### config.mk
export PLATFORM = ihp-sg13g2
export DESIGN_NAME = bus_cycle_controller_flat
export DESIGN_NICKNAME = d
export VERILOG_FILES = /design/src/rtl/bus_cycle_controller_if.sv /design/src/rtl/bus_cycle_controller.sv /design/src/flat_wrapper.sv
export SDC_FILE = /design/constraint.sdc
export NUM_CORES = 1
export LEC_CHECK = 0
export ABC_AREA = 1
export BUFFER_PORTS_ARGS = -buffer_cell sg13g2_buf_2
export CAP_MARGIN = 20
export CORE_MARGIN = 22
export CORE_UTILIZATION = 58
export CTS_BUF_LIST = sg13g2_buf_8
export CTS_CLUSTER_SIZE = 8
export DETAILED_ROUTE_END_ITERATION = 10
export PLACE_DENSITY = 0.85
export SKIP_CTS_REPAIR_TIMING = 1
export SYNTH_ARGS = -nofsm -noshare
export SYNTH_HDL_FRONTEND = slang
export SYNTH_SLANG_ARGS = --single-unit
### constraint.sdc
create_clock -name clock -period 2.6 [get_ports clock]
set_clock_uncertainty 0.1 [all_clocks]
set_input_delay 0.39 -clock clock [delete_from_list [all_inputs] [get_ports clock]]
set_output_delay 0.39 -clock clock [all_outputs]
set_load 0.01 [all_outputs]
### src/rtl/bus_cycle_controller_if.sv
// Bus-side signal bundle for bus_cycle_controller.
// Handshake: cpu_ready is the only flow-control signal toward the CPU. A
// cycle advances out of T3/TW on the clock where cpu_ready is high. The
// controller holds cpu_ready low for wait states, for io_channel_ready low,
// and while the bus is granted to DMA. bus_hold_request/bus_hold_acknowledge
// form a level handshake: acknowledge rises only from IDLE, and it stays high
// until the request drops.
interface bus_cycle_controller_if;
  logic [2:0]  cpu_status;
  logic [19:0] cpu_address;
  logic        io_channel_ready;
  logic        bus_hold_request;
  logic        bus_hold_acknowledge;
  logic [19:0] address;
  logic        address_latch_enable;
  logic        address_enable_n;
  logic        io_read_n;
  logic        io_write_n;
  logic        memory_read_n;
  logic        memory_write_n;
  logic        interrupt_acknowledge_n;
  logic        data_bus_direction;
  logic        cpu_ready;

  // Controller side: owns the commands and the latched address.
  modport master (
    input  cpu_status, cpu_address, io_channel_ready, bus_hold_request,
    output bus_hold_acknowledge, address, address_latch_enable,
           address_enable_n, io_read_n, io_write_n, memory_read_n,
           memory_write_n, interrupt_acknowledge_n, data_bus_direction,
           cpu_ready
  );

  // CPU / peripheral / DMA side.
  modport slave (
    output cpu_status, cpu_address, io_channel_ready, bus_hold_request,
    input  bus_hold_acknowledge, address, address_latch_enable,
           address_enable_n, io_read_n, io_write_n, memory_read_n,
           memory_write_n, interrupt_acknowledge_n, data_bus_direction,
           cpu_ready
  );
endinterface

### src/rtl/bus_cycle_controller.sv
// 8288-style bus command generator. It decodes the CPU status S2..S0 into a
// T1..T4 bus cycle and drives the latched address and the active-low
// command strobes. It inserts wait states through cpu_ready, and it grants
// the bus to DMA between CPU cycles.
module bus_cycle_controller #(
  parameter logic [2:0] io_wait_states     = 3'd1,
  parameter logic [2:0] memory_wait_states = 3'd0
) (
  input  logic                          clock,
  input  logic                          reset,
  bus_cycle_controller_if.master        bus,
  output logic [2:0]                    state_debug
);

  typedef enum logic [2:0] {
    IDLE = 3'd0,
    T1   = 3'd1,
    T2   = 3'd2,
    T3   = 3'd3,
    TW   = 3'd4,
    T4   = 3'd5,
    HOLD = 3'd6
  } state_t;

  localparam logic [2:0] STATUS_PASSIVE = 3'b111;
  localparam logic [2:0] STATUS_HALT    = 3'b011;
  localparam logic [4:0] CMD_NONE       = 5'b11111;

  state_t      state;
  logic [2:0]  cycle_type;
  logic [2:0]  wait_count;
  logic        passive_seen;
  logic [19:0] address_q;
  logic        ale_q;
  logic        ack_q;
  logic        dir_q;
  // Command strobes packed as {inta_n, ior_n, iow_n, memr_n, memw_n}.
  logic [4:0]  cmd_n_q;
  logic        cycle_start;
  logic        wait_done;

  // Strobe pattern for a cycle type; CODE fetches share memory_read_n.
  function automatic logic [4:0] command_for(input logic [2:0] t);
    case (t)
      3'b000:  return 5'b01111;
      3'b001:  return 5'b10111;
      3'b010:  return 5'b11011;
      3'b100:  return 5'b11101;
      3'b101:  return 5'b11101;
      3'b110:  return 5'b11110;
      default: return CMD_NONE;
    endcase
  endfunction

  // Cycles whose data flows toward the CPU: INTA, IOR, CODE, MEMR.
  function automatic logic toward_cpu(input logic [2:0] t);
    return (t == 3'b000) || (t == 3'b001) || (t == 3'b100) || (t == 3'b101);
  endfunction

  // A new cycle needs a passive status since the last T1. This also blocks
  // a stale status from restarting a cycle after a mid-cycle reset.
  assign cycle_start = passive_seen &&
                       (bus.cpu_status != STATUS_PASSIVE) &&
                       (bus.cpu_status != STATUS_HALT);
  assign wait_done   = (wait_count == 3'd0) && bus.io_channel_ready;

  // Bus cycle sequencer with registered strobes, address latch and hold grant.
  always_ff @(posedge clock) begin
    if (reset) begin
      state        <= IDLE;
      cycle_type   <= STATUS_PASSIVE;
      wait_count   <= 3'd0;
      passive_seen <= 1'b0;
      address_q    <= 20'd0;
      ale_q        <= 1'b0;
      ack_q        <= 1'b0;
      dir_q        <= 1'b0;
      cmd_n_q      <= CMD_NONE;
    end else begin
      if (bus.cpu_status == STATUS_PASSIVE) passive_seen <= 1'b1;
      case (state)
        IDLE: begin
          if (bus.bus_hold_request) begin
            state <= HOLD;
            ack_q <= 1'b1;
          end else if (cycle_start) begin
            state        <= T1;
            cycle_type   <= bus.cpu_status;
            address_q    <= bus.cpu_address;
            ale_q        <= 1'b1;
            dir_q        <= toward_cpu(bus.cpu_status);
            passive_seen <= 1'b0;
          end
        end
        HOLD: begin
          if (!bus.bus_hold_request) begin
            state <= IDLE;
            ack_q <= 1'b0;
          end
        end
        T1: begin
          state      <= T2;
          ale_q      <= 1'b0;
          // Status codes with S2 low are INTA/IOR/IOW; HALT never gets here.
          wait_count <= cycle_type[2] ? memory_wait_states : io_wait_states;
          cmd_n_q    <= command_for(cycle_type);
        end
        T2: state <= T3;
        T3, TW: begin
          if (wait_done) begin
            state   <= T4;
            cmd_n_q <= CMD_NONE;
          end else begin
            state <= TW;
            if (wait_count != 3'd0) wait_count <= wait_count - 3'd1;
          end
        end
        T4: begin
          state <= IDLE;
          dir_q <= 1'b0;
        end
        default: state <= IDLE;
      endcase
    end
  end

  assign bus.cpu_ready = !(((state == T3) || (state == TW)) && !wait_done) &&
                         (state != HOLD);

  assign bus.address                 = address_q;
  assign bus.address_latch_enable    = ale_q;
  assign bus.bus_hold_acknowledge    = ack_q;
  // Address drivers are disabled while DMA owns the bus.
  assign bus.address_enable_n        = ack_q;
  assign bus.interrupt_acknowledge_n = cmd_n_q[4];
  assign bus.io_read_n               = cmd_n_q[3];
  assign bus.io_write_n              = cmd_n_q[2];
  assign bus.memory_read_n           = cmd_n_q[1];
  assign bus.memory_write_n          = cmd_n_q[0];
  assign bus.data_bus_direction      = dir_q;
  assign state_debug                 = state;

endmodule
### src/flat_wrapper.sv
// flat-port wrapper written by rule: the top's interface ports become plain ports
module bus_cycle_controller_flat 
#(
  parameter logic [2:0] io_wait_states     = 3'd1,
  parameter logic [2:0] memory_wait_states = 3'd0
)
  (clock, reset, state_debug, bus_cpu_status, bus_cpu_address, bus_io_channel_ready, bus_bus_hold_request, bus_bus_hold_acknowledge, bus_address, bus_address_latch_enable, bus_address_enable_n, bus_io_read_n, bus_io_write_n, bus_memory_read_n, bus_memory_write_n, bus_interrupt_acknowledge_n, bus_data_bus_direction, bus_cpu_ready);
  bus_cycle_controller_if bus_i ();
  input  logic clock;
  input  logic reset;
  output logic [2:0] state_debug;
  input wire logic [$bits(bus_i.cpu_status)-1:0] bus_cpu_status;
  input wire logic [$bits(bus_i.cpu_address)-1:0] bus_cpu_address;
  input wire logic [$bits(bus_i.io_channel_ready)-1:0] bus_io_channel_ready;
  input wire logic [$bits(bus_i.bus_hold_request)-1:0] bus_bus_hold_request;
  output wire logic [$bits(bus_i.bus_hold_acknowledge)-1:0] bus_bus_hold_acknowledge;
  output wire logic [$bits(bus_i.address)-1:0] bus_address;
  output wire logic [$bits(bus_i.address_latch_enable)-1:0] bus_address_latch_enable;
  output wire logic [$bits(bus_i.address_enable_n)-1:0] bus_address_enable_n;
  output wire logic [$bits(bus_i.io_read_n)-1:0] bus_io_read_n;
  output wire logic [$bits(bus_i.io_write_n)-1:0] bus_io_write_n;
  output wire logic [$bits(bus_i.memory_read_n)-1:0] bus_memory_read_n;
  output wire logic [$bits(bus_i.memory_write_n)-1:0] bus_memory_write_n;
  output wire logic [$bits(bus_i.interrupt_acknowledge_n)-1:0] bus_interrupt_acknowledge_n;
  output wire logic [$bits(bus_i.data_bus_direction)-1:0] bus_data_bus_direction;
  output wire logic [$bits(bus_i.cpu_ready)-1:0] bus_cpu_ready;
  assign bus_i.cpu_status = bus_cpu_status;
  assign bus_i.cpu_address = bus_cpu_address;
  assign bus_i.io_channel_ready = bus_io_channel_ready;
  assign bus_i.bus_hold_request = bus_bus_hold_request;
  assign bus_bus_hold_acknowledge = bus_i.bus_hold_acknowledge;
  assign bus_address = bus_i.address;
  assign bus_address_latch_enable = bus_i.address_latch_enable;
  assign bus_address_enable_n = bus_i.address_enable_n;
  assign bus_io_read_n = bus_i.io_read_n;
  assign bus_io_write_n = bus_i.io_write_n;
  assign bus_memory_read_n = bus_i.memory_read_n;
  assign bus_memory_write_n = bus_i.memory_write_n;
  assign bus_interrupt_acknowledge_n = bus_i.interrupt_acknowledge_n;
  assign bus_data_bus_direction = bus_i.data_bus_direction;
  assign bus_cpu_ready = bus_i.cpu_ready;
  bus_cycle_controller #(.io_wait_states(io_wait_states), .memory_wait_states(memory_wait_states)) u_core (.clock(clock), .reset(reset), .bus(bus_i), .state_debug(state_debug));
endmodule
---- After elaboration in Yosys (flattened, before gate mapping) ----
Cells that the tools add are included.
operators by class
  add/subtract/negate cells ............... 1
  equality and inequality tests ........... 26
  muxes and demuxes ....................... 25
  bitwise gates (word level) .............. 1
  reduce and logical (&&, ||, !) cells .... 29
operator list
  kind                                                                 count
  3-bit == test (second input constant)                                9
  5-bit case mux with 5 select lines                                   1
  3-bit two-way mux                                                    5
  3-bit case mux with 5 select lines                                   1
  3-bit AND reduction                                                  5
  3-bit zero test                                                      4
  1-bit two-way mux                                                    12
  5-bit case mux with 2 select lines                                   1
  3-bit by 1-bit == test with 1-bit output (second input constant)     3
  3-bit by 2-bit == test with 1-bit output (second input constant)     3
  2-bit != test (second input constant)                                4
  2-bit nonzero test                                                   4
  2-bit by 1-bit != test with 1-bit output (second input constant)     3
  3-bit by 2-bit != test with 1-bit output (second input constant)     2
  3-bit != test (second input constant)                                2
  1-bit case mux with 2 select lines                                   3
  3-bit case mux with 2 select lines                                   1
  1-bit logical AND                                                    5
  5-bit two-way mux                                                    1
  1-bit logical OR                                                     4
  2-bit AND reduction                                                  2
  2-bit OR reduction                                                   2
  3-bit nonzero test                                                   1
  3-bit by 1-bit subtractor with 3-bit output (second input constant)  1
  other kinds (2)                                                      3
storage, ports and cells
  register bits ........................... 38
  output and inout bits ................... 33
  logic and storage cells ................. 91

---- Longest topological paths before layout ----
Gate-level depths: netlist of run 1.
  word-level depth ........................ 7
  mapped depth ............................ 9

---- Worst setup path after synthesis of run 1 ----
OpenSTA, ideal clock, no wires.
  path kind ............................... reg-to-output
  from .................................... reg u_core.state[0] (netlist: u_core.state_debug[0])
  to ...................................... out bus_cpu_ready
  arrival time ............................ 743 ps
  data required time ...................... 2110 ps
  path slack .............................. 1367 ps
  stages on the path, launching flop included .. 7
  cell sequence ........................... dfrbpq_1 -> inv_1 -> a21oi_1 -> inv_1 -> nand2_1 -> inv_1 -> a21oi_1
between the ends
  word-level cells in the longest chain between the ends .. 5
RTL lines
  element                                                                           line                         source
  from (decl)                                                                       bus_cycle_controller.sv:29   state_t state;
  from (signal assigned)                                                            bus_cycle_controller.sv:70   state <= IDLE;
  from (signal assigned)                                                            bus_cycle_controller.sv:84   state <= HOLD;
  from (signal assigned)                                                            bus_cycle_controller.sv:87   state <= T1;
  3-bit by 2-bit == test with 1-bit output / 3-bit == test (equally long branches)  bus_cycle_controller.sv:127  assign bus.cpu_ready = !(((state == T3) || (state == TW)) && !wait_done) &&
  1-bit logical OR                                                                  bus_cycle_controller.sv:127
  1-bit logical AND                                                                 bus_cycle_controller.sv:127
  1-bit zero test                                                                   bus_cycle_controller.sv:127
  1-bit logical AND (*)                                                             bus_cycle_controller.sv:127
  to (decl)                                                                         flat_wrapper.sv:26           output wire logic [$bits(bus_i.cpu_ready)-1:0] bus_cpu_ready;
Mark *: on every way between the ends. The rest lies on a longest branch, timed or not.

---- Worst setup path after layout of run 1 ----
Same ends and word-level chain as after synthesis.

==> Implementation_results.wiki, run 1 <==
{| class="wikitable"
! Metric !! Value
|-
| Number of tapcells || 0
|-
| Global-route wire length before repair || 9.20 mm
|-
| Antenna diode count || 0
|-
| Final min period || approximately 1.6 ns
|-
| Post-synthesis area per instance || 16.9 sq um
|-
| Area of the core || 0.00577 sq mm
|-
| Total half-perimeter wirelength after legalization and detailed placement || slightly below 5 mm
|-
| Cell area after synthesis || 0.00341 sq mm
|-
| Largest voltage drop on the vdd net || roughly 5.6 mV
|-
| Height of the die || 121 um
|-
| Clock sink count || 38
|-
| Final Setup Violations || 0
|-
| Detail-routed via count per cell || 4.78
|-
| Grt total ovfl || 0
|-
| Number of global-route vias before repair || roughly 1500
|-
| Highest fanout seen on the critical path || 6
|-
| Share of the synthesized area in the top cell type || between 50% and 60%
|-
| Maximum number of pins on one net before global-route repair || 9
|-
| Power dissipated by switching net loads || 384 uW
|-
| P_int || 1.28 mW
|-
| Power share of the clock group || 24.2%
|-
| Logic gate share of total power || between 15 and 20%
|-
| Fraction of power spent switching nets || 23.1%
|-
| Number of nets still failing antenna checks after routing || 0
|-
| Category of the most critical setup path || reg -> out
|-
| Startpoint type of the worst setup path || register
|-
| Sequential share of power || 56.4%
|-
| Via total after detailed routing || 1486
|-
| Net count of the finished layout || 338
|-
| Depth of the worst register-to-register path || 7
|-
| Clock insertion delay at the later pin of the skew report || 0.17 ns
|-
| Seq/Total Area, Yosys || between 50% and 60%
|-
| Worst-Margin Slew || 0.216 ns
|-
| Highest clock rate || 616 MHz
|-
| Detail-routed net length per standard cell || 19.2 um
|-
| Maximum clock path buffer count || 2
|-
| Standard-cell rows || 20
|-
| Clock slew at the register clock pins of the worst setup and hold paths || 0.03 ns
|-
| Setup repair after global routing missed its margin || no
|-
| Gate count of the mapped netlist || 202
|-
| Total iterations of the first detailed-routing run || 4
|-
| Die area || 0.0146 sq mm
|-
| Data arrival at the endpoint of the critical path || 1.13 ns
|-
| I/O pin total || 60
|-
| Post-route DRC violation count || 0
|-
| Chip Width || 121 um
|-
| Flip-flop and latch count after synthesis || 38
|-
| Initial antenna violation count || 0
|-
| Part of the cycle the worst path needs || 62.5%
|-
| Unique masters post-synth || 21
|-
| IO buf count || just under 60
|-
| Sum of negative setup slack || 0 ns
|-
| Layout Area Growth over Synthesis || 26.7%
|-
| All-Layer GR Usage || under 10%
|-
| Number of max-fanout violations in the final report || 0
|-
| Maximum Capacitance Violations || 0
|-
| Fraction of layout instances using a drive strength above 1 || 29.9%
|-
| Filler cell count || 269
|-
| Hold Crit Class || reg -> reg
|-
| Number of pins exceeding their max-slew limit in the final report || 0
|-
| Required time of the critical path || about 2.1 ns
|-
| Yosys warns || 1
|-
| Top post-synthesis cells by area || dfrbpq_1, a21oi_2, o21ai_1
|-
| Critical path endpoint category || output pin
|-
| Number of design-rule violations left by the first detailed-router iteration || 52
|-
| Fin. Hold Viols || 0
|-
| Area leader, netlist || dfrbpq_1
|-
| Power density over cell area || 385 mW/mm^2
|-
| Worst hold path stage count || 2
|-
| Outcome || complete, no violations
|-
| Max-slew headroom at the worst pin || 91.4%
|-
| Number of H-tree branching levels || 3
|-
| Total CTS buffers || 9
|-
| Reported leakage power || about 120 nW
|-
| Clock tree from TritonCTS || built
|-
| Total length of routed wires || 5.96 mm
|-
| Worst hold margin || ~0.19 ns
|-
| Clk Tree Root Cell || buf_8
|-
| Initial core utilization || 59.1%
|-
| Last weighted congestion value of the routability-driven placer || between 0.5 and 0.6
|}
-- layout by cell type, fill, tap and decap left out --
| master | netlist | layout |
|---|---|---|
| a21oi_2 | 21 | 21 |
| buf_8 | 3 | 9 |
| inv_1 | 37 | 39 |
| nand2_1 | 21 | 21 |
| dfrbpq_1 | 38 | 38 |
| nand2b_1 | 1 | 1 |
| buf_1 | 3 | 11 |
| and3_1 | 1 | 1 |
| nand4_1 | 1 | 1 |
| nor2_1 | 6 | 6 |
| inv_2 | 1 | 1 |
| nor2_2 | 3 | 3 |
| nor3_1 | 6 | 6 |
| tiehi | 1 | 38 |
| nor2b_1 | 2 | 2 |
| buf_2 | 0 | 59 |
| nand3_1 | 7 | 7 |
| nand3b_1 | 1 | 1 |
| a21oi_1 | 14 | 14 |
| o21ai_1 | 32 | 32 |
-- per-layer routing --
layer   track usage (%)  vias to the layer above  wire length, um
Metal4           0.0335                        0               86
Metal1                -                      865                -
Metal2             16.6                      596             3590
Metal5                0                        -                0
Metal3             8.06                       25             2290
-- layout make-up --
class	count	area (sq um)	area share (%)
timing repair buffer	70	615	14.2
clock buffer	9	212	4.92
multi-input combinational	116	1130	26.2
inverter	38	209	4.83
tie	38	276	6.39
sequential	38	1860	43.1
clock inverter	2	10.9	0.252
-- cell usage after synthesis --
library cell	instances
inv_2	1
nand2_1	21
nand3b_1	1
nor2_1	6
a21oi_1	14
nor2_2	3
nor3_1	6
nand3_1	7
tiehi	1
and3_1	1
o21ai_1	32
nor2b_1	2
nand4_1	1
a21oi_2	21
buf_16	2
buf_4	1
dfrbpq_1	38
buf_1	3
buf_8	3
inv_1	37
nand2b_1	1
-- critical path: stages (launching register included) --
cell      delay, ns
dfrbpq_1       0.24
inv_1          0.07
a21oi_1        0.14
inv_1          0.10
nand2_1        0.11
inv_1          0.11
a21oi_1        0.09
buf_2          0.10
-- registers in the layout, indices dropped and copies added, names as in the netlist --
name and flops:
u_core.bus.address_enable_n 1, u_core.bus.data_bus_direction 1, u_core.state_debug 3, u_core.bus.address_latch_enable 1, u_core.wait_count 3, u_core.cycle_type 3
u_core.passive_seen 1, u_core.bus.address 20, u_core.cmd_n_q 5
-- power groups by stage --
| stage | logic (mW) | clock network (mW) | registers (mW) |
|---|---|---|---|
| 2_1_floorplan | 0.201 | 0 | 0.953 |
| 3_3_place_gp | 0.319 | 0 | 0.942 |
| 3_5_place_dp | 0.324 | 0 | 0.944 |
| 4_1_cts | 0.326 | 0.411 | 0.938 |
| 5_1_grt | 0.368 | 0.429 | 0.946 |
| 6_report | 0.324 | 0.402 | 0.938 |
-- stage by stage --
step           total power [mW]  util, %  setup slack (ns)  cells  cell area (sq um)
2_1_floorplan              1.15        -              1.37    239               3680
3_3_place_gp               1.26     70.9             0.963    300               4090
3_5_place_dp               1.27     70.9             0.916    300               4090
4_1_cts                    1.67     74.8              1.00    311               4320
5_1_grt                    1.74     74.8             0.847    311               4320
6_report                   1.66     74.8             0.976    311               4320
-- path summary, 6_finish.rpt --
kind                                       startpoint                    end  slack (ns)
worst max-delay path            u_core.state_debug[0]          bus_cpu_ready        0.98
worst min-delay path              u_core.passive_seen    u_core.passive_seen        0.19
worst max register to register  u_core.state_debug[0]  u_core.bus.address[9]        1.05
worst min register to register    u_core.passive_seen    u_core.passive_seen        0.19
-- cell families after synthesis --
| logic type | after synthesis | synth area share [%] |
|---|---|---|
| AOI/OAI and AO/OA | 67 | 21.2 |
| buffers and inverters | 47 | 11.9 |
| DFF | 38 | 54.6 |
| other | 1 | 0.213 |
| and+or+nand+nor | 49 | 12.0 |
(Power assumes the default switching activity.)
==> inputs of run 2 (changes only) <==
- CORE_ASPECT_RATIO: default -> 0.6
- CORE_UTILIZATION: 58 -> 48
- PLACE_DENSITY: 0.85 -> 0.75
- clock period: 2.6 -> 1.4 ns (I/O delays scaled with it)
==> run 2 against run 1 <==
Via count increased by 3.6%. Total power increased by 89%. Register-to-register slack got worse by 0.93 ns. Critical endpoint is now u_core.bus.address[15]. Highest routed layer unchanged. Setup slack got worse by 0.86 ns.
==> Implementation_results.wiki, run 2 (synthesis gave the netlist of run 1 again) <==
{| class="wikitable"
! Metric !! Value
|-
| Total length of routed wires || 6.52 mm (was 5.96 mm)
|-
| Maximum clock path buffer count || 2 (unchanged)
|-
| Height of the die || 109 um (was 121 um)
|-
| Standard-cell rows || 17 (was 20)
|-
| Power consumption || 3.14 mW (was 1.66 mW)
|-
| Global-route wire length before repair || 10.2 mm (was 9.20 mm)
|-
| Initial antenna violation count || 0 (unchanged)
|-
| Highest fanout seen on the critical path || 8 (was 6)
|-
| Grt total ovfl || 0 (unchanged)
|-
| Detail-routed net length per standard cell || 20.8 um (was 19.2 um)
|-
| Clock insertion delay at the later pin of the skew report || 0.17 ns (about the same)
|-
| All-Layer GR Usage || 5.52% (was 5.87%)
|-
| Number of design-rule violations left by the first detailed-router iteration || 49 (was 52)
|-
| Antenna diode count || 0 (unchanged)
|-
| Sum of negative setup slack || 0 ns (unchanged)
|-
| Data arrival at the endpoint of the critical path || 1.23 ns (was 1.13 ns)
|-
| Register Area || 0.00186 sq mm (about the same)
|-
| Initial core utilization || 48.9% (was 59.1%)
|-
| Highest clock rate || 779 MHz
|-
| Total iterations of the first detailed-routing run || 4 (unchanged)
|-
| Metal4 routed wirelength || 26 um (was 86 um)
|-
| Last weighted congestion value of the routability-driven placer || 0.531 (was 0.534)
|-
| Number of pins exceeding their max-slew limit in the final report || 0 (unchanged)
|-
| Max-slew headroom at the worst pin || 92.7% (was 91.4%)
|-
| Final Cell Area || 0.00436 sq mm (was 0.00432 sq mm)
|-
| Most common cell after layout, fill and taps aside || buf_2 (unchanged)
|-
| I/O pin total || 60 (unchanged)
|-
| IO buf count || 59 (unchanged)
|-
| Largest voltage drop on the vdd net || 6.54 mV (was 5.59 mV)
|-
| Post-route DRC violation count || 0 (unchanged)
|-
| Clock tree from TritonCTS || built (unchanged)
|-
| Number of max-fanout violations in the final report || 0 (unchanged)
|-
| Category of the most critical setup path || reg -> reg (was reg -> out)
|-
| Number of tapcells || 0 (unchanged)
|-
| Part of the cycle the worst path needs || 91.7%
|-
| Net count of the finished layout || 341 (was 338)
|-
| Number of H-tree branching levels || 3 (unchanged)
|-
| Total CTS buffers || 9 (unchanged)
|-
| Filler cell count || 370 (was 269)
|-
| Maximum number of pins on one net before global-route repair || 9 (unchanged)
|-
| Metal2 wire length || 3.51 mm (was 3.59 mm)
|-
| Flip-flop count of the largest register after layout || 20 (unchanged)
|-
| Worst-Margin Slew || 0.183 ns (was 0.216 ns)
|-
| Combined area of the multi-input logic cells || 0.00114 sq mm (was 0.00113 sq mm)
|-
| Metal3 Wirelength || 2.99 mm (was 2.29 mm)
|-
| Number of nets still failing antenna checks after routing || 0 (unchanged)
|-
| Detail-routed via count per cell || 4.90 (was 4.78)
|-
| Worst path setup slack after routing || 0.117 ns (was 0.976 ns)
|-
| Total cell area at the placement stage || 0.00411 sq mm (was 0.00409 sq mm)
|-
| Layout Area Growth over Synthesis || 27.9% (was 26.7%)
|-
| Reported leakage power || 188 nW (was 116 nW)
|-
| Highest metal used || Metal4 (unchanged)
|-
| Clock sink count || 38 (unchanged)
|-
| Final min period || 1.28 ns
|-
| Required time of the critical path || 1.35 ns (was 2.11 ns)
|-
| Total half-perimeter wirelength after legalization and detailed placement || 5.37 mm (was 4.90 mm)
|-
| Via total after detailed routing || 1540 (was 1486)
|-
| Startpoint type of the worst setup path || register (unchanged)
|-
| Number of global-route vias before repair || 1659 (was 1507)
|-
| Final Setup Violations || 0 (unchanged)
|-
| Worst slack at placement || 0.108 ns (was 0.916 ns)
|-
| Critical path endpoint category || register (was output pin)
|-
| Outcome || complete, no violations (unchanged)
|-
| Commonest cells after routing, fill and taps aside || buf_2, inv_1, tiehi (was buf_2, inv_1, dfrbpq_1, tiehi, o21ai_1)
|-
| Maximum Capacitance Violations || 0 (unchanged)
|-
| Power density over cell area || 721 mW/mm^2 (was 385 mW/mm^2)
|-
| Hold Crit Class || in -> reg (was reg -> reg)
|-
| Clk Tree Root Cell || buf_8 (unchanged)
|-
| Fin. Hold Viols || 0 (unchanged)
|-
| Area of the core || 0.00697 sq mm (was 0.00577 sq mm)
|-
| Chip Width || 153 um (was 121 um)
|-
| Die area || 0.0167 sq mm (was 0.0146 sq mm)
|-
| Post-layout utilization of the core || 62.5% (was 74.8%)
|-
| Clock slew at the register clock pins of the worst setup and hold paths || 0.03 ns (about the same)
|-
| Fraction of layout instances using a drive strength above 1 || 32.2% (was 29.9%)
|}
[run 2: cell types whose count changed in the layout (fill, tap and decap cells not counted), sizes merged]
cell  before  now
buf       79   82
[run 2: path summary, 6_finish.rpt]
path,startpoint,to,slack [ns],cells past startpoint
setup / recovery,u_core.state_debug[1],u_core.bus.address[15],0.12,6
hold / removal,bus_cpu_address[4],u_core.bus.address[4],0.11,3
setup reg to reg,u_core.state_debug[1],u_core.bus.address[15],0.12,6
hold reg to reg,u_core.passive_seen,u_core.passive_seen,0.20,2
[run 2: final cells by class]
class / instances / area share (%)
Clock buffer: 9 / 4.87
Timing Repair Buffer: 73 / 14.8
Tie cell: 38 / 6.33
Sequential cell: 38 / 42.8
Clock inverter: 2 / 0.250
Inverter: 38 / 4.83
Multi-Input combinational cell: 116 / 26.2
[run 2: metrics by stage]
| stage | hold slack, ns | instances |
|---|---|---|
| global route | 0.0984 | 314 |
| global placement | 0.188 | 302 |
| detailed placement | 0.194 | 302 |
| CTS | 0.101 | 313 |
| finish | 0.109 | 314 |
| floorplan | 0.169 | 239 |
[run 2: power breakdown]
part,total [mW],switching [mW],internal (mW)
clock network,0.751,0.276,0.475
registers,1.74,0.0768,1.67
logic,0.647,0.401,0.246
total,3.14,0.753,2.39
[run 2: critical path: stages (launching register included)]
cell	delay [ns]
dfrbpq_1	0.22
nor2_2	0.10
nand3b_1	0.17
nor2_2	0.20
buf_1	0.20
o21ai_1	0.10
a21oi_2	0.07
[run 2: routing by layer]
metal / track usage [%] / vias to the layer above
Metal4: 0 / 0
Metal3: 9.24 / 8
Metal5: 0 / -
Metal1: - / 870
Metal2: 13.3 / 662
==> inputs of run 3 (changes only) <==
- REMOVE_ABC_BUFFERS: default -> 1
==> run 3 against run 2 <==
Routed wire length is 0.12% lower. Sequential power hardly changed. Via count up 0.71%. Die area did not move. Register-to-register slack barely moved. Sequential cell count did not move. Largest power group unchanged. Highest routed layer unchanged.
==> Implementation_results.wiki, run 3 (synthesis gave the netlist of run 1 again) <==
{| class="wikitable"
! Metric !! Value
|-
| Cell at the slowest stage of the critical path || dfrbpq_1 (unchanged)
|-
| Number of tapcells || 0 (unchanged)
|-
| Total iterations of the first detailed-routing run || 4 (unchanged)
|-
| Maximum Capacitance Violations || 0 (unchanged)
|-
| Required time of the critical path || 1.09 ns (was 1.35 ns)
|-
| Final Setup Violations || 0 (unchanged)
|-
| Critical hold path startpoint || bus_cpu_address[16] (was bus_cpu_address[4])
|-
| Via total after detailed routing || 1551 (was 1540)
|-
| Metal3 Wirelength || 3.18 mm (was 2.99 mm)
|-
| Total half-perimeter wirelength after legalization and detailed placement || 5.38 mm (was 5.37 mm)
|-
| Die area || 0.0167 sq mm (unchanged)
|-
| Worst slack at placement || 0.0937 ns (was 0.108 ns)
|-
| Number of max-fanout violations in the final report || 0 (unchanged)
|-
| Setup repair after global routing missed its margin || yes
|-
| Maximum number of pins on one net before global-route repair || 9 (unchanged)
|-
| IO buf count || 59 (unchanged)
|-
| Layout Area Growth over Synthesis || 29.2% (was 27.9%)
|-
| Dominant cell type by count on the critical path || a21oi_1 (was nor2_2)
|-
| Reported leakage power || 183 nW (was 188 nW)
|-
| Metal2 wire length || 3.25 mm (was 3.51 mm)
|-
| Fin. Hold Viols || 0 (unchanged)
|-
| Final min period || 1.30 ns (was 1.28 ns)
|-
| Worst-Margin Slew || 0.198 ns (was 0.183 ns)
|-
| Clock sink count || 38 (unchanged)
|-
| Hold Crit Class || in -> reg (unchanged)
|-
| Number of global-route vias before repair || 1574 (was 1659)
|-
| Critical path endpoint category || output pin (was register)
|-
| Total cell area at the placement stage || 0.00415 sq mm (was 0.00411 sq mm)
|-
| Outcome || complete, no violations (unchanged)
|-
| I/O pin total || 60 (unchanged)
|-
| Initial antenna violation count || 0 (unchanged)
|-
| Height of the die || 109 um (unchanged)
|-
| Post-route DRC violation count || 0 (unchanged)
|-
| Clock slew at the register clock pins of the worst setup and hold paths || 0.03 ns (about the same)
|-
| Number of nets still failing antenna checks after routing || 0 (unchanged)
|-
| Antenna diode count || 0 (unchanged)
|-
| Filler cell count || 387 (was 370)
|-
| Number of design-rule violations left by the first detailed-router iteration || 44 (was 49)
|-
| Hold worst-path end || u_core.bus.address[16] (was u_core.bus.address[4])
|-
| Startpoint type of the worst setup path || register (unchanged)
|-
| Net count of the finished layout || 345 (was 341)
|-
| Detail-routed via count per cell || 4.88 (was 4.90)
|-
| Detail-routed net length per standard cell || 20.5 um (was 20.8 um)
|-
| Most common cell after layout, fill and taps aside || buf_2 (unchanged)
|-
| Commonest cells after routing, fill and taps aside || buf_2, inv_1, tiehi (unchanged)
|-
| Worst path setup slack after routing || 0.0997 ns (was 0.117 ns)
|-
| Data arrival at the endpoint of the critical path || 0.99 ns (was 1.23 ns)
|-
| Number of pins exceeding their max-slew limit in the final report || 0 (unchanged)
|-
| Clock tree from TritonCTS || built (unchanged)
|-
| Maximum clock path buffer count || 2 (unchanged)
|-
| Fraction of layout instances using a drive strength above 1 || 31.4% (was 32.2%)
|-
| Global-route wire length before repair || 9.99 mm (was 10.2 mm)
|-
| Total length of routed wires || 6.51 mm (was 6.52 mm)
|-
| Grt total ovfl || 0 (unchanged)
|-
| Category of the most critical setup path || reg -> out (was reg -> reg)
|-
| Clk Tree Root Cell || buf_8 (unchanged)
|-
| Reg-to-reg slack, setup || 0.11 ns (was 0.12 ns)
|-
| Area of the core || 0.00697 sq mm (unchanged)
|-
| Critical register-to-register path startpoint || u_core.state_debug[1] (unchanged)
|-
| Metal4 routed wirelength || 75 um (was 26 um)
|-
| Number of H-tree branching levels || 3 (unchanged)
|-
| Part of the cycle the worst path needs || 92.9% (was 91.7%)
|-
| Flip-flop count of the largest register after layout || 20 (unchanged)
|-
| Chip Width || 153 um (unchanged)
|-
| Power density over cell area || 715 mW/mm^2 (was 721 mW/mm^2)
|-
| Standard-cell rows || 17 (unchanged)
|-
| Largest voltage drop on the vdd net || 16.3 mV (was 6.54 mV)
|-
| Critical R2R Capture || u_core.bus.address[14] (was u_core.bus.address[15])
|-
| Highest metal used || Metal4 (unchanged)
|-
| Last weighted congestion value of the routability-driven placer || 0.556 (was 0.531)
|-
| Highest fanout seen on the critical path || 7 (was 8)
|-
| Worst hold path stage count || 3 (unchanged)
|-
| Ordered list of cells on the worst path || a21oi_1, inv_1, nand2_2, inv_2, a21oi_1, buf_2 (was nor2_2, nand3b_1, nor2_2, buf_1, o21ai_1, a21oi_2)
|-
| Highest clock rate || 769 MHz (was 779 MHz)
|-
| Depth of the worst register-to-register path || 8 (was 6)
|-
| Slowest Stage Delay on Critical Path || 0.25 ns (was 0.22 ns)
|-
| Final Cell Area || 0.00440 sq mm (was 0.00436 sq mm)
|-
| Initial core utilization || 48.9% (unchanged)
|-
| Total CTS buffers || 9 (unchanged)
|-
| All-Layer GR Usage || 5.48% (was 5.52%)
|-
| Clock insertion delay at the later pin of the skew report || 0.17 ns (about the same)
|-
| Max-slew headroom at the worst pin || 92.1% (was 92.7%)
|-
| Worst hold margin || 0.107 ns (was 0.109 ns)
|}
[run 3: cell types whose count changed in the layout (fill, tap and decap cells not counted), sizes merged]
| cell | previous run | this run |
|---|---|---|
| buf | 82 | 86 |
[run 3: worst max-delay path by stage]
stage	slack, ns	depth (start not counted)	to	startpoint
finish	0.1	6	bus_cpu_ready	u_core.state_debug[2]
global route	-0.0004	7	bus_cpu_ready	u_core.state_debug[2]
CTS	-0.02	8	bus_cpu_ready	u_core.state_debug[0]
detailed placement	0.09	7	u_core.bus.address[11]	u_core.state_debug[0]
global placement	0.17	7	u_core.bus.address[15]	bus_bus_hold_request
floorplan	-0.31	5	u_core.bus.data_bus_direction	u_core.state_debug[0]
[run 3: routing by layer]
metal,GRT usage (%),vias up
Metal1,-,881
Metal2,12.3,652
Metal3,9.84,18
Metal4,0,0
Metal5,0,-
[run 3: cell type report]
class	instances	area (sq um)	share of cell area [%]
inverters	38	210	4.78
tie cells	38	276	6.27
clock buffers	9	212	4.82
clock inverters	2	10.9	0.247
flip-flops and latches	38	1860	42.3
multi-input cells	116	1140	25.8
repair buffers	77	693	15.7
[run 3: per-stage QoR]
stage / util [%] / power, mW / setup TNS (ns) / cells
2_1_floorplan: - / 2.11 / -5.98 / 230
3_3_place_gp: 59.5 / 2.36 / 0 / 305
3_5_place_dp: 59.5 / 2.38 / 0 / 305
4_1_cts: 62.7 / 3.14 / -0.0242 / 316
5_1_grt: 63.1 / 3.30 / -0.000372 / 318
6_report: 63.1 / 3.15 / 0 / 318
[run 3: worst max-delay path: cells and delay by family, from the launching register on]
family          cells  cell delay (ns)
buf+inv             3             0.27
flops               1             0.25
compound gates      2             0.19
simple gates        1             0.11
[run 3: report_power, final]
group	total, mW	internal (mW)	switching (mW)
sequential	1.75	1.67	0.0773
combinational	0.655	0.259	0.396
clock	0.747	0.475	0.272
total	3.15	2.40	0.746
